==> src/rtl/mic_frame_buffer_if.sv <==
// -----------------------------------------------------------------------------
// mic_frame_buffer_if
//   Bundles the sample input strobe and the frame output handshake of the
//   microphone frame buffer.
//
//   Signals:
//     sample_valid  one-cycle strobe, sample_data is valid in that cycle
//     sample_data   CHANNELS*WIDTH, channel c at [c*WIDTH +: WIDTH]
//     frame_valid   a completed frame is presented on frame_data
//     frame_ready   downstream accepts the presented frame
//     frame_data    SAMPLES*CHANNELS*WIDTH, element (s,c) at
//                   [(s*CHANNELS+c)*WIDTH +: WIDTH], s=0 newest
//
//   Handshake: a frame transfers on a rising clock edge where frame_valid and
//   frame_ready are both high. Once frame_valid is raised, frame_valid and
//   frame_data hold until that transfer; the only exception is enable being
//   dropped, which withdraws the frame. frame_ready may be driven freely and
//   has no effect while frame_valid is low. sample_valid has no back-pressure:
//   the producer never waits.
//
//   Modports: slave = the frame buffer, master = the producer/consumer side.
// -----------------------------------------------------------------------------
interface mic_frame_buffer_if #(
    parameter int SAMPLES  = 16,
    parameter int WIDTH    = 32,
    parameter int CHANNELS = 2
);
    logic                                sample_valid;
    logic [CHANNELS*WIDTH-1:0]           sample_data;
    logic                                frame_valid;
    logic                                frame_ready;
    logic [SAMPLES*CHANNELS*WIDTH-1:0]   frame_data;

    modport slave (
        input  sample_valid,
        input  sample_data,
        input  frame_ready,
        output frame_valid,
        output frame_data
    );

    modport master (
        output sample_valid,
        output sample_data,
        output frame_ready,
        input  frame_valid,
        input  frame_data
    );
endinterface

==> src/rtl/mic_frame_buffer.sv <==
// -----------------------------------------------------------------------------
// mic_frame_buffer
//   Collects SAMPLES-deep windows of CHANNELS parallel microphone streams and
//   presents each completed window as one frame. Block mode emits
//   non-overlapping frames; sliding mode emits a frame every HOP samples once
//   the window is full. Samples arriving while a frame is held are dropped and
//   counted in a saturating overrun counter.
//
//   Ports:
//     adc_clk        clock, all logic on the rising edge
//     reset_n        asynchronous active-low reset
//     enable         run control, low forces IDLE
//     mode           0 = block, 1 = sliding, sampled on IDLE->FILL
//     bus            mic_frame_buffer_if.slave (sample strobe + frame handshake)
//     fill_level     number of valid samples in the window
//     overrun_count  dropped samples, saturating, cleared only by reset
//     o_dbg_state    current FSM state (0 IDLE, 1 FILL, 2 PRESENT)
// -----------------------------------------------------------------------------
module mic_frame_buffer #(
    parameter int SAMPLES  = 16,
    parameter int WIDTH    = 32,
    parameter int CHANNELS = 2,
    parameter int HOP      = 4,
    parameter int CNT_W    = 16
) (
    input  logic                         adc_clk,
    input  logic                         reset_n,
    input  logic                         enable,
    input  logic                         mode,
    mic_frame_buffer_if.slave            bus,
    output logic [$clog2(SAMPLES+1)-1:0] fill_level,
    output logic [CNT_W-1:0]             overrun_count,
    output logic [1:0]                   o_dbg_state
);
    localparam int FILL_W = $clog2(SAMPLES + 1);
    localparam int CW     = CHANNELS * WIDTH;
    localparam logic [FILL_W-1:0] FULL  = FILL_W'(SAMPLES);
    localparam logic [FILL_W-1:0] HOP_V = FILL_W'(HOP);

    typedef enum logic [1:0] {
        ST_IDLE    = 2'd0,
        ST_FILL    = 2'd1,
        ST_PRESENT = 2'd2
    } state_t;

    state_t              r_state;
    logic                r_mode;
    logic [FILL_W-1:0]   r_fill;
    logic [FILL_W-1:0]   r_hop;
    logic [CNT_W-1:0]    r_ovr;
    logic [CW-1:0]       r_win [SAMPLES];

    state_t              w_state_nxt;
    logic                w_mode_nxt;
    logic [FILL_W-1:0]   w_fill_nxt;
    logic [FILL_W-1:0]   w_hop_nxt;
    logic [FILL_W-1:0]   w_fill_base;
    logic [FILL_W-1:0]   w_hop_base;
    logic [FILL_W-1:0]   w_fill_sh;
    logic [FILL_W-1:0]   w_hop_sh;
    logic                w_accept;
    logic                w_ovr_inc;
    logic [SAMPLES*CW-1:0] w_frame;

    // Next-state / control. w_fill_base and w_hop_base are the counter values
    // a newly accepted sample builds on: the current values in FILL, or the
    // post-handshake values when a sample arrives together with frame_ready.
    always_comb begin
        w_state_nxt = r_state;
        w_mode_nxt  = r_mode;
        w_fill_nxt  = r_fill;
        w_hop_nxt   = r_hop;
        w_fill_base = r_fill;
        w_hop_base  = r_hop;
        w_fill_sh   = '0;
        w_hop_sh    = '0;
        w_accept    = 1'b0;
        w_ovr_inc   = 1'b0;

        if (!enable) begin
            w_state_nxt = ST_IDLE;
            w_fill_nxt  = '0;
            w_hop_nxt   = '0;
        end else begin
            case (r_state)
                ST_IDLE: begin
                    w_state_nxt = ST_FILL;
                    w_mode_nxt  = mode;
                    w_fill_nxt  = '0;
                    w_hop_nxt   = '0;
                end
                ST_FILL: begin
                    w_accept = bus.sample_valid;
                end
                ST_PRESENT: begin
                    if (bus.frame_ready) begin
                        w_state_nxt = ST_FILL;
                        w_fill_base = r_mode ? FULL : '0;
                        w_hop_base  = '0;
                        w_fill_nxt  = w_fill_base;
                        w_hop_nxt   = '0;
                        w_accept    = bus.sample_valid;
                    end else if (bus.sample_valid) begin
                        w_ovr_inc = 1'b1;
                    end
                end
                default: begin
                    w_state_nxt = ST_IDLE;
                end
            endcase

            if (w_accept) begin
                w_fill_sh = (w_fill_base == FULL) ? FULL : w_fill_base + 1'b1;
                w_hop_sh  = w_hop_base + 1'b1;
                // First time the window fills, the hop counter is forced so
                // the first sliding frame comes out immediately.
                if ((w_fill_base != FULL) && (w_fill_sh == FULL)) begin
                    w_hop_sh = HOP_V;
                end
                w_fill_nxt = w_fill_sh;
                w_hop_nxt  = w_hop_sh;
                if ((w_fill_sh == FULL) && (!r_mode || (w_hop_sh >= HOP_V))) begin
                    w_state_nxt = ST_PRESENT;
                end else begin
                    w_state_nxt = ST_FILL;
                end
            end
        end
    end

    always_ff @(posedge adc_clk or negedge reset_n) begin
        if (!reset_n) begin
            r_state <= ST_IDLE;
            r_mode  <= 1'b0;
            r_fill  <= '0;
            r_hop   <= '0;
            r_ovr   <= '0;
            for (int k = 0; k < SAMPLES; k++) begin
                r_win[k] <= '0;
            end
        end else begin
            r_state <= w_state_nxt;
            r_mode  <= w_mode_nxt;
            r_fill  <= w_fill_nxt;
            r_hop   <= w_hop_nxt;
            if (w_ovr_inc && (r_ovr != {CNT_W{1'b1}})) begin
                r_ovr <= r_ovr + 1'b1;
            end
            if (w_accept) begin
                for (int k = SAMPLES - 1; k > 0; k--) begin
                    r_win[k] <= r_win[k-1];
                end
                r_win[0] <= bus.sample_data;
            end
        end
    end

    always_comb begin
        w_frame = '0;
        for (int s = 0; s < SAMPLES; s++) begin
            w_frame[s*CW +: CW] = r_win[s];
        end
    end

    assign bus.frame_valid = (r_state == ST_PRESENT);
    assign bus.frame_data  = w_frame;
    assign fill_level      = r_fill;
    assign overrun_count   = r_ovr;
    assign o_dbg_state     = r_state;

endmodule
==> src/flat_wrapper.sv <==
// flat-port wrapper written by rule: the top's interface ports become plain ports
module mic_frame_buffer_flat 
#(
    parameter int SAMPLES  = 16,
    parameter int WIDTH    = 32,
    parameter int CHANNELS = 2,
    parameter int HOP      = 4,
    parameter int CNT_W    = 16
)
  (adc_clk, reset_n, enable, mode, fill_level, overrun_count, o_dbg_state, bus_sample_valid, bus_sample_data, bus_frame_ready, bus_frame_valid, bus_frame_data);
  mic_frame_buffer_if #(.SAMPLES(SAMPLES), .WIDTH(WIDTH), .CHANNELS(CHANNELS)) bus_i ();
  input  logic adc_clk;
  input  logic reset_n;
  input  logic enable;
  input  logic mode;
  output logic [$clog2(SAMPLES+1)-1:0] fill_level;
  output logic [CNT_W-1:0] overrun_count;
  output logic [1:0] o_dbg_state;
  input wire logic [$bits(bus_i.sample_valid)-1:0] bus_sample_valid;
  input wire logic [$bits(bus_i.sample_data)-1:0] bus_sample_data;
  input wire logic [$bits(bus_i.frame_ready)-1:0] bus_frame_ready;
  output wire logic [$bits(bus_i.frame_valid)-1:0] bus_frame_valid;
  output wire logic [$bits(bus_i.frame_data)-1:0] bus_frame_data;
  assign bus_i.sample_valid = bus_sample_valid;
  assign bus_i.sample_data = bus_sample_data;
  assign bus_i.frame_ready = bus_frame_ready;
  assign bus_frame_valid = bus_i.frame_valid;
  assign bus_frame_data = bus_i.frame_data;
  mic_frame_buffer #(.SAMPLES(SAMPLES), .WIDTH(WIDTH), .CHANNELS(CHANNELS), .HOP(HOP), .CNT_W(CNT_W)) u_core (.adc_clk(adc_clk), .reset_n(reset_n), .enable(enable), .mode(mode), .bus(bus_i), .fill_level(fill_level), .overrun_count(overrun_count), .o_dbg_state(o_dbg_state));
endmodule
==> config.mk <==
export PLATFORM = ihp-sg13g2
export DESIGN_NAME = mic_frame_buffer_flat
export DESIGN_NICKNAME = d
export VERILOG_FILES = /design/src/rtl/mic_frame_buffer_if.sv /design/src/rtl/mic_frame_buffer.sv /design/src/flat_wrapper.sv
export SDC_FILE = /design/constraint.sdc
export NUM_CORES = 2
export LEC_CHECK = 0
export ABC_CLOCK_PERIOD_IN_PS = 3100
export BUFFER_PORTS_ARGS = -buffer_cell sg13g2_buf_2
export CAP_MARGIN = 10
export CORE_UTILIZATION = 45
export DETAILED_ROUTE_END_ITERATION = 6
export GPL_ROUTABILITY_DRIVEN = 0
export PLACE_DENSITY_LB_ADDON = 0.3
export SLEW_MARGIN = 40
export SYNTH_ARGS = -nofsm -noshare
export SYNTH_HDL_FRONTEND = slang
export SYNTH_SLANG_ARGS = --single-unit
==> constraint.sdc <==
create_clock -name adc_clk -period 3.1 [get_ports adc_clk]
set_input_delay 0.155 -clock adc_clk [delete_from_list [all_inputs] [get_ports adc_clk]]
set_output_delay 0.155 -clock adc_clk [all_outputs]
set_load 0.02 [all_outputs]
======== Yosys cells after proc, flatten, opt, wreduce, memory -nomap -nowiden ========
Cells that the tools add are included.
word-level totals
  logic and storage cells ................. 72
  bits in registers ....................... 1053
cells by class
  muxes and demuxes ....................... 30
  reduce and logical (&&, ||, !) cells .... 8
  $lt $le $gt $ge ......................... 1
  equal/unequal tests ..................... 9
  $add $sub $neg .......................... 3
operators with widths
  cell                                                                                 number
  5-bit two-way mux                                                                    15
  5-bit one-hot mux with 2 select lines                                                2
  16-bit by 1-bit adder with 16-bit output, second input constant                      1
  16-bit != test, second input constant                                                1
  5-bit by 1-bit adder with 5-bit output, second input constant                        2
  5-bit == test, second input constant                                                 2
  2-bit two-way mux                                                                    4
  1-bit two-way mux                                                                    7
  2-bit one-hot mux with 3 select lines                                                1
  5-bit by 3-bit greater-or-equal comparator with 1-bit output, second input constant  1
  5-bit != test, second input constant                                                 1
  4-bit by 1-bit != test with 1-bit output, second input constant                      1
  4-bit by 3-bit != test with 1-bit output, second input constant                      1
  2-bit AND reduction                                                                  2
  1-bit logical AND                                                                    3
  3-bit by 2-bit != test with 1-bit output, second input constant                      1
  2-bit by 1-bit == test with 1-bit output, second input constant                      1
  2-bit == test, second input constant                                                 1
  2-bit logical NOT                                                                    1
  1-bit one-hot mux with 2 select lines                                                1
  1-bit logical NOT                                                                    1
  1-bit logical OR                                                                     1

======== Logic depth before layout (Yosys ltp) ========
  depth after elaboration ................. 17
  gate-level depth with buffers ........... 9
  mapped depth without buffers ............ 6

======== Least setup slack after synthesis ========
No wires, ideal clock.
  path type ............................... reg2reg
  from .................................... reg u_core.r_state[1], in the netlist u_core.o_dbg_state[1]
  to ...................................... reg u_core.r_win, in the netlist u_core.bus.frame_data[402]
  clock period less this slack ............ 1303 ps
  data arrival time ....................... 1181 ps
  buffers on the path ..................... 6
  cell stages (with the launch flop) ...... 10
  data required time ...................... 2978 ps
  setup time .............................. 122 ps
  path slack .............................. 1797 ps
  path through ............................ dfrbpq_1 buf_2 nand3b_1 buf_2 a21oi_1 buf_4 buf_8 buf_8 buf_8 mux2_1
on the way
  cells in the longest elaborated chain, start to end .. 4
  elaborated cells between the ends (all ways) .. 5
  classes of those cells .................. 2 x eq/ne; 3 x mux
ends and longest elaborated chain
  element                                                                           RTL line                 text
  start: declaration                                                                mic_frame_buffer.sv:46   state_t r_state;
  start signal: assignment                                                          mic_frame_buffer.sv:142  r_state <= w_state_nxt;
  2-bit == test / 2-bit by 1-bit == test with 1-bit output (equally long branches)  mic_frame_buffer.sv:85   case (r_state)
  1-bit one-hot mux with 2 select lines (*)                                         mic_frame_buffer.sv:85
  1-bit two-way mux (*) (2 in series)                                               mic_frame_buffer.sv:80   if (!enable) begin
  end signal: indexed assignment                                                    mic_frame_buffer.sv:151  r_win[k] <= r_win[k-1];
  end: declaration                                                                  mic_frame_buffer.sv:51   logic [CW-1:0] r_win [SAMPLES];
Mark *: on every way between the ends. The rest lies on a longest branch, timed or not. The select of a mux whose other input is x is not followed.
A chain may end at the register's enable or synchronous reset.

======== Worst setup path after layout ========
  from .................................... reg u_core.r_state[1], in the netlist u_core.o_dbg_state[1]
  to ...................................... reg u_core.r_win, in the netlist u_core.bus.frame_data[917]
Same word-level chain as after synthesis.

==> results.md <==
* Vias at 24434
* Endpoint type of the worst setup path: flop
* Global-route usage over all layers at 11.0%
* CP Cell Sequence: nand3b_1 > a21oi_1 > buf_16 > buf_2 > buf_1 > buf_1 > mux2_1
* CP most frequent cell: sg13g2_buf_1
* Antenna violations before repair at 0
* Number of top-level pins at 1118
* Wire length per cell after detailed routing at 43.2 µm
* RSZ-0062 raised after global routing: no
* Vias per Instance at 6.16
* TritonCTS Sinks at 1053
* Clk pin slew, worst setup/hold paths at 0.02 ns
* Reported leakage power at 5210 nW
* Critical path type: reg -> reg
* Pin count of the biggest net entering global routing at 17
* Critical Path RT at 3.38 ns
* Last element of the critical path: u_core.bus.frame_data[917]
* Mean instance size in the synthesized netlist at 31.4 µm²
* Gate family responsible for the most delay along the worst path: buffers and inverters
* Synth-to-Final Area Change at 27.0%
* Reg-to-reg critical path startpoint: u_core.o_dbg_state[1]
* Quantity of gates resized following cts at 0
* Tightest slew margin relative to the limit at 71.9%
* Wirelength, routed at 171000 µm
* Worst setup margin at 0.867 ns
* Initial detailed-routing violation count at 1349
* Layout Utilization at 57.5%
* Final hold viol count at 0
* Final setup violating endpoints at 0
* Setup crit start: u_core.o_dbg_state[1]
* Antenna cell count at 0
* Violated checks: max-fanout violations
* Dpl hpwl at 139000 µm
* Proportion of layout cells with a drive suffix above 1 at 34.0%
* Critical Path Max Stage Delay at 0.61 ns
* Antenna Nets Post-Route at 0
* Shortest clock period the worst path allows after layout at 2.23 ns
* Max-fanout violation count at 1
* Via count of the first global-routing pass at 26189
* Worst reg2reg endpoint: u_core.bus.frame_data[917]
* Setup slack at placement at 0.790 ns
* Library cell contributing the largest single delay on the critical path: sg13g2_a21oi_1
* Commonest cells after routing, fill and taps aside: sg13g2_buf_2, sg13g2_dfrbpq_1, sg13g2_mux2_1
* Synthesis Warnings at 1
* H-tree depth at 5
* Fraction of the cycle the final worst path needs at 72.0%
* Crit path buf inv count at 4
* Logic depth of the worst register-to-register path at 7
* Area enclosed by the die boundary at 195000 µm²
* Worst slew pin tran at 0.705 ns
* Post-synthesis sequential element count at 1053
* Global-route congestion overflow total at 0
* Number of instances in the synthesized netlist at 2364
* Sequential cell area fraction in the yosys report at 69.5%
* Ratio of total power to cell area at 483 nW/µm²
* Result of the run: finished with violations
* Area of the core at 164000 µm²
* Number of unique standard cell types used by synthesis at 31
* Max Buffers Root-to-Sink at 4
* Worst EP arrival at 2.52 ns
* Effective utilization at floorplan at 45.3%
* Netlist area before placement at 74200 µm²
* # Taps at 0
* Class of the worst hold path: in -> async
* Most common cell after layout, fill and taps aside: sg13g2_buf_2
* TritonCTS clock tree: done
* Clk Latency, worst-skew pair at 0.41 ns
* Die X-Extent at 441 µm
* Number of pins with negative max-slew slack in the final report at 0
* Fmax at 448 MHz
* Sum of negative setup slack at 0 ns
* Number of buffers created by CTS at 181
* Vert. Die Dim at 441 µm
* Net total in the final layout at 4035
* IR drop worst, VDD at 12800 µV
* Worst setup slack for register-to-register paths at 0.87 ns
* Number of iterations in the first detailed-routing pass at 5
* Startpoint type of the worst setup path: flop
* # port buffers at 1117
* Critical path fanouts, max at 8
* DR DRC count at 0
* Number of standard cells in the layout, taps in and fillers out at 3968
* Mapped Nets at 2434
* Dpl cells at 3713
* CP Depth at 7
* Number of standard-cell rows in the floorplan at 107
* Number of max-cap violations at 0
* Clock tree root driver cell: sg13g2_buf_16
* Post-route clock skew at 0.0148 ns
* Wire length of the first global-routing pass at 238000 µm
[cells by family after synthesis]
kind of cell | after synthesis | share of synthesized area [%]
AOI/OAI and AO/OA | 35 | 0.496
xor gates and xnor gates | 14 | 0.274
buffers and inverters | 155 | 3.63
DFF | 1053 | 69.5
muxes | 1027 | 25.1
and+or+nand+nor | 80 | 1.02
[layer usage]
layer / up-vias / routed length, µm / GRT usage (%)
Metal3: 343 / 73500 / 17.2
Metal2: 11610 / 94800 / 27.7
Metal4: 3 / 2970 / 0.130
Metal1: 12478 / - / -
Metal5: - / 16 / 0
[report_power, final]
part           internal (mW)  switching (mW)  total [mW]
Combinational           3.45            4.18        7.63
Clock                   8.70            4.11        12.8
Sequential              23.1            2.06        25.1
Total                   35.2            10.3        45.6
[repair_timing]
item | CTS | global route
endpoints found under the hold margin | 70 | 0
hold buffers | 69 | 0
setup buffers | 0 | 0
[area by class of cell]
class | instances | area [µm²]
clock buffer | 186 | 8420
fill | 7788 | 69800
inverter | 11 | 59.9
multi-input combinational | 1156 | 20000
sequential | 1053 | 51600
timing repair buffer | 1562 | 14300
[worst min-delay path by stage]
stage | from | end | cells after the start
2_1_floorplan | reset_n | u_core.bus.frame_data[0] | 0
3_3_place_gp | u_core.overrun_count[13] | u_core.overrun_count[13] | 1
3_5_place_dp | u_core.overrun_count[13] | u_core.overrun_count[13] | 1
4_1_cts | reset_n | u_core.bus.frame_data[625] | 2
5_1_grt | reset_n | u_core.bus.frame_data[711] | 2
6_report | reset_n | u_core.bus.frame_data[711] | 2
[through the flow]
step | cell area, µm² | hold slack [ns] | power [mW]
floorplan | 74200 | 0.252 | 28.3
global placement | 84700 | 0.279 | 32.8
detailed placement | 84700 | 0.284 | 32.9
CTS | 94300 | 0.188 | 45.7
global route | 94300 | 0.189 | 46.9
finish | 94300 | 0.252 | 45.6
[Yosys cell counts, drive strengths merged]
cell | n | share of area, %
dfrbpq | 1053 | 69
mux2 | 1027 | 25
buf | 144 | 3.5
nor2 | 19 | 0.19
nand2 | 16 | 0.16
o21ai | 15 | 0.18
inv | 11 | 0.081
nor3 | 8 | 0.11
xnor2 | 8 | 0.16
a21o | 7 | 0.12
nand3 | 7 | 0.086
nand2b | 6 | 0.081
xor2 | 6 | 0.12
a21oi | 5 | 0.061
a22oi | 5 | 0.073
and4 | 5 | 0.10
nand4 | 4 | 0.059
nor4 | 4 | 0.073
a221oi | 3 | 0.059
and3 | 3 | 0.051
and2 | 2 | 0.024
nand3b | 2 | 0.034
or2 | 2 | 0.024
or3 | 2 | 0.034
[worst reg2reg max path, stage delays in order (launching register included)]
cell	delay [ns]
sg13g2_dfrbpq_1	0.25
sg13g2_nand3b_1	0.24
sg13g2_a21oi_1	0.61
sg13g2_buf_16	0.24
sg13g2_buf_2	0.12
sg13g2_buf_1	0.19
sg13g2_buf_1	0.24
sg13g2_mux2_1	0.21
[flip-flops by register name, indices dropped and copies added, names as in the netlist]
name and cells:
u_core.r_mode 1, u_core.bus.frame_data 1024, u_core.r_hop 5, u_core.o_dbg_state 2
u_core.overrun_count 16, u_core.fill_level 5
No activity file was read; power rests on OpenSTA's default activity.
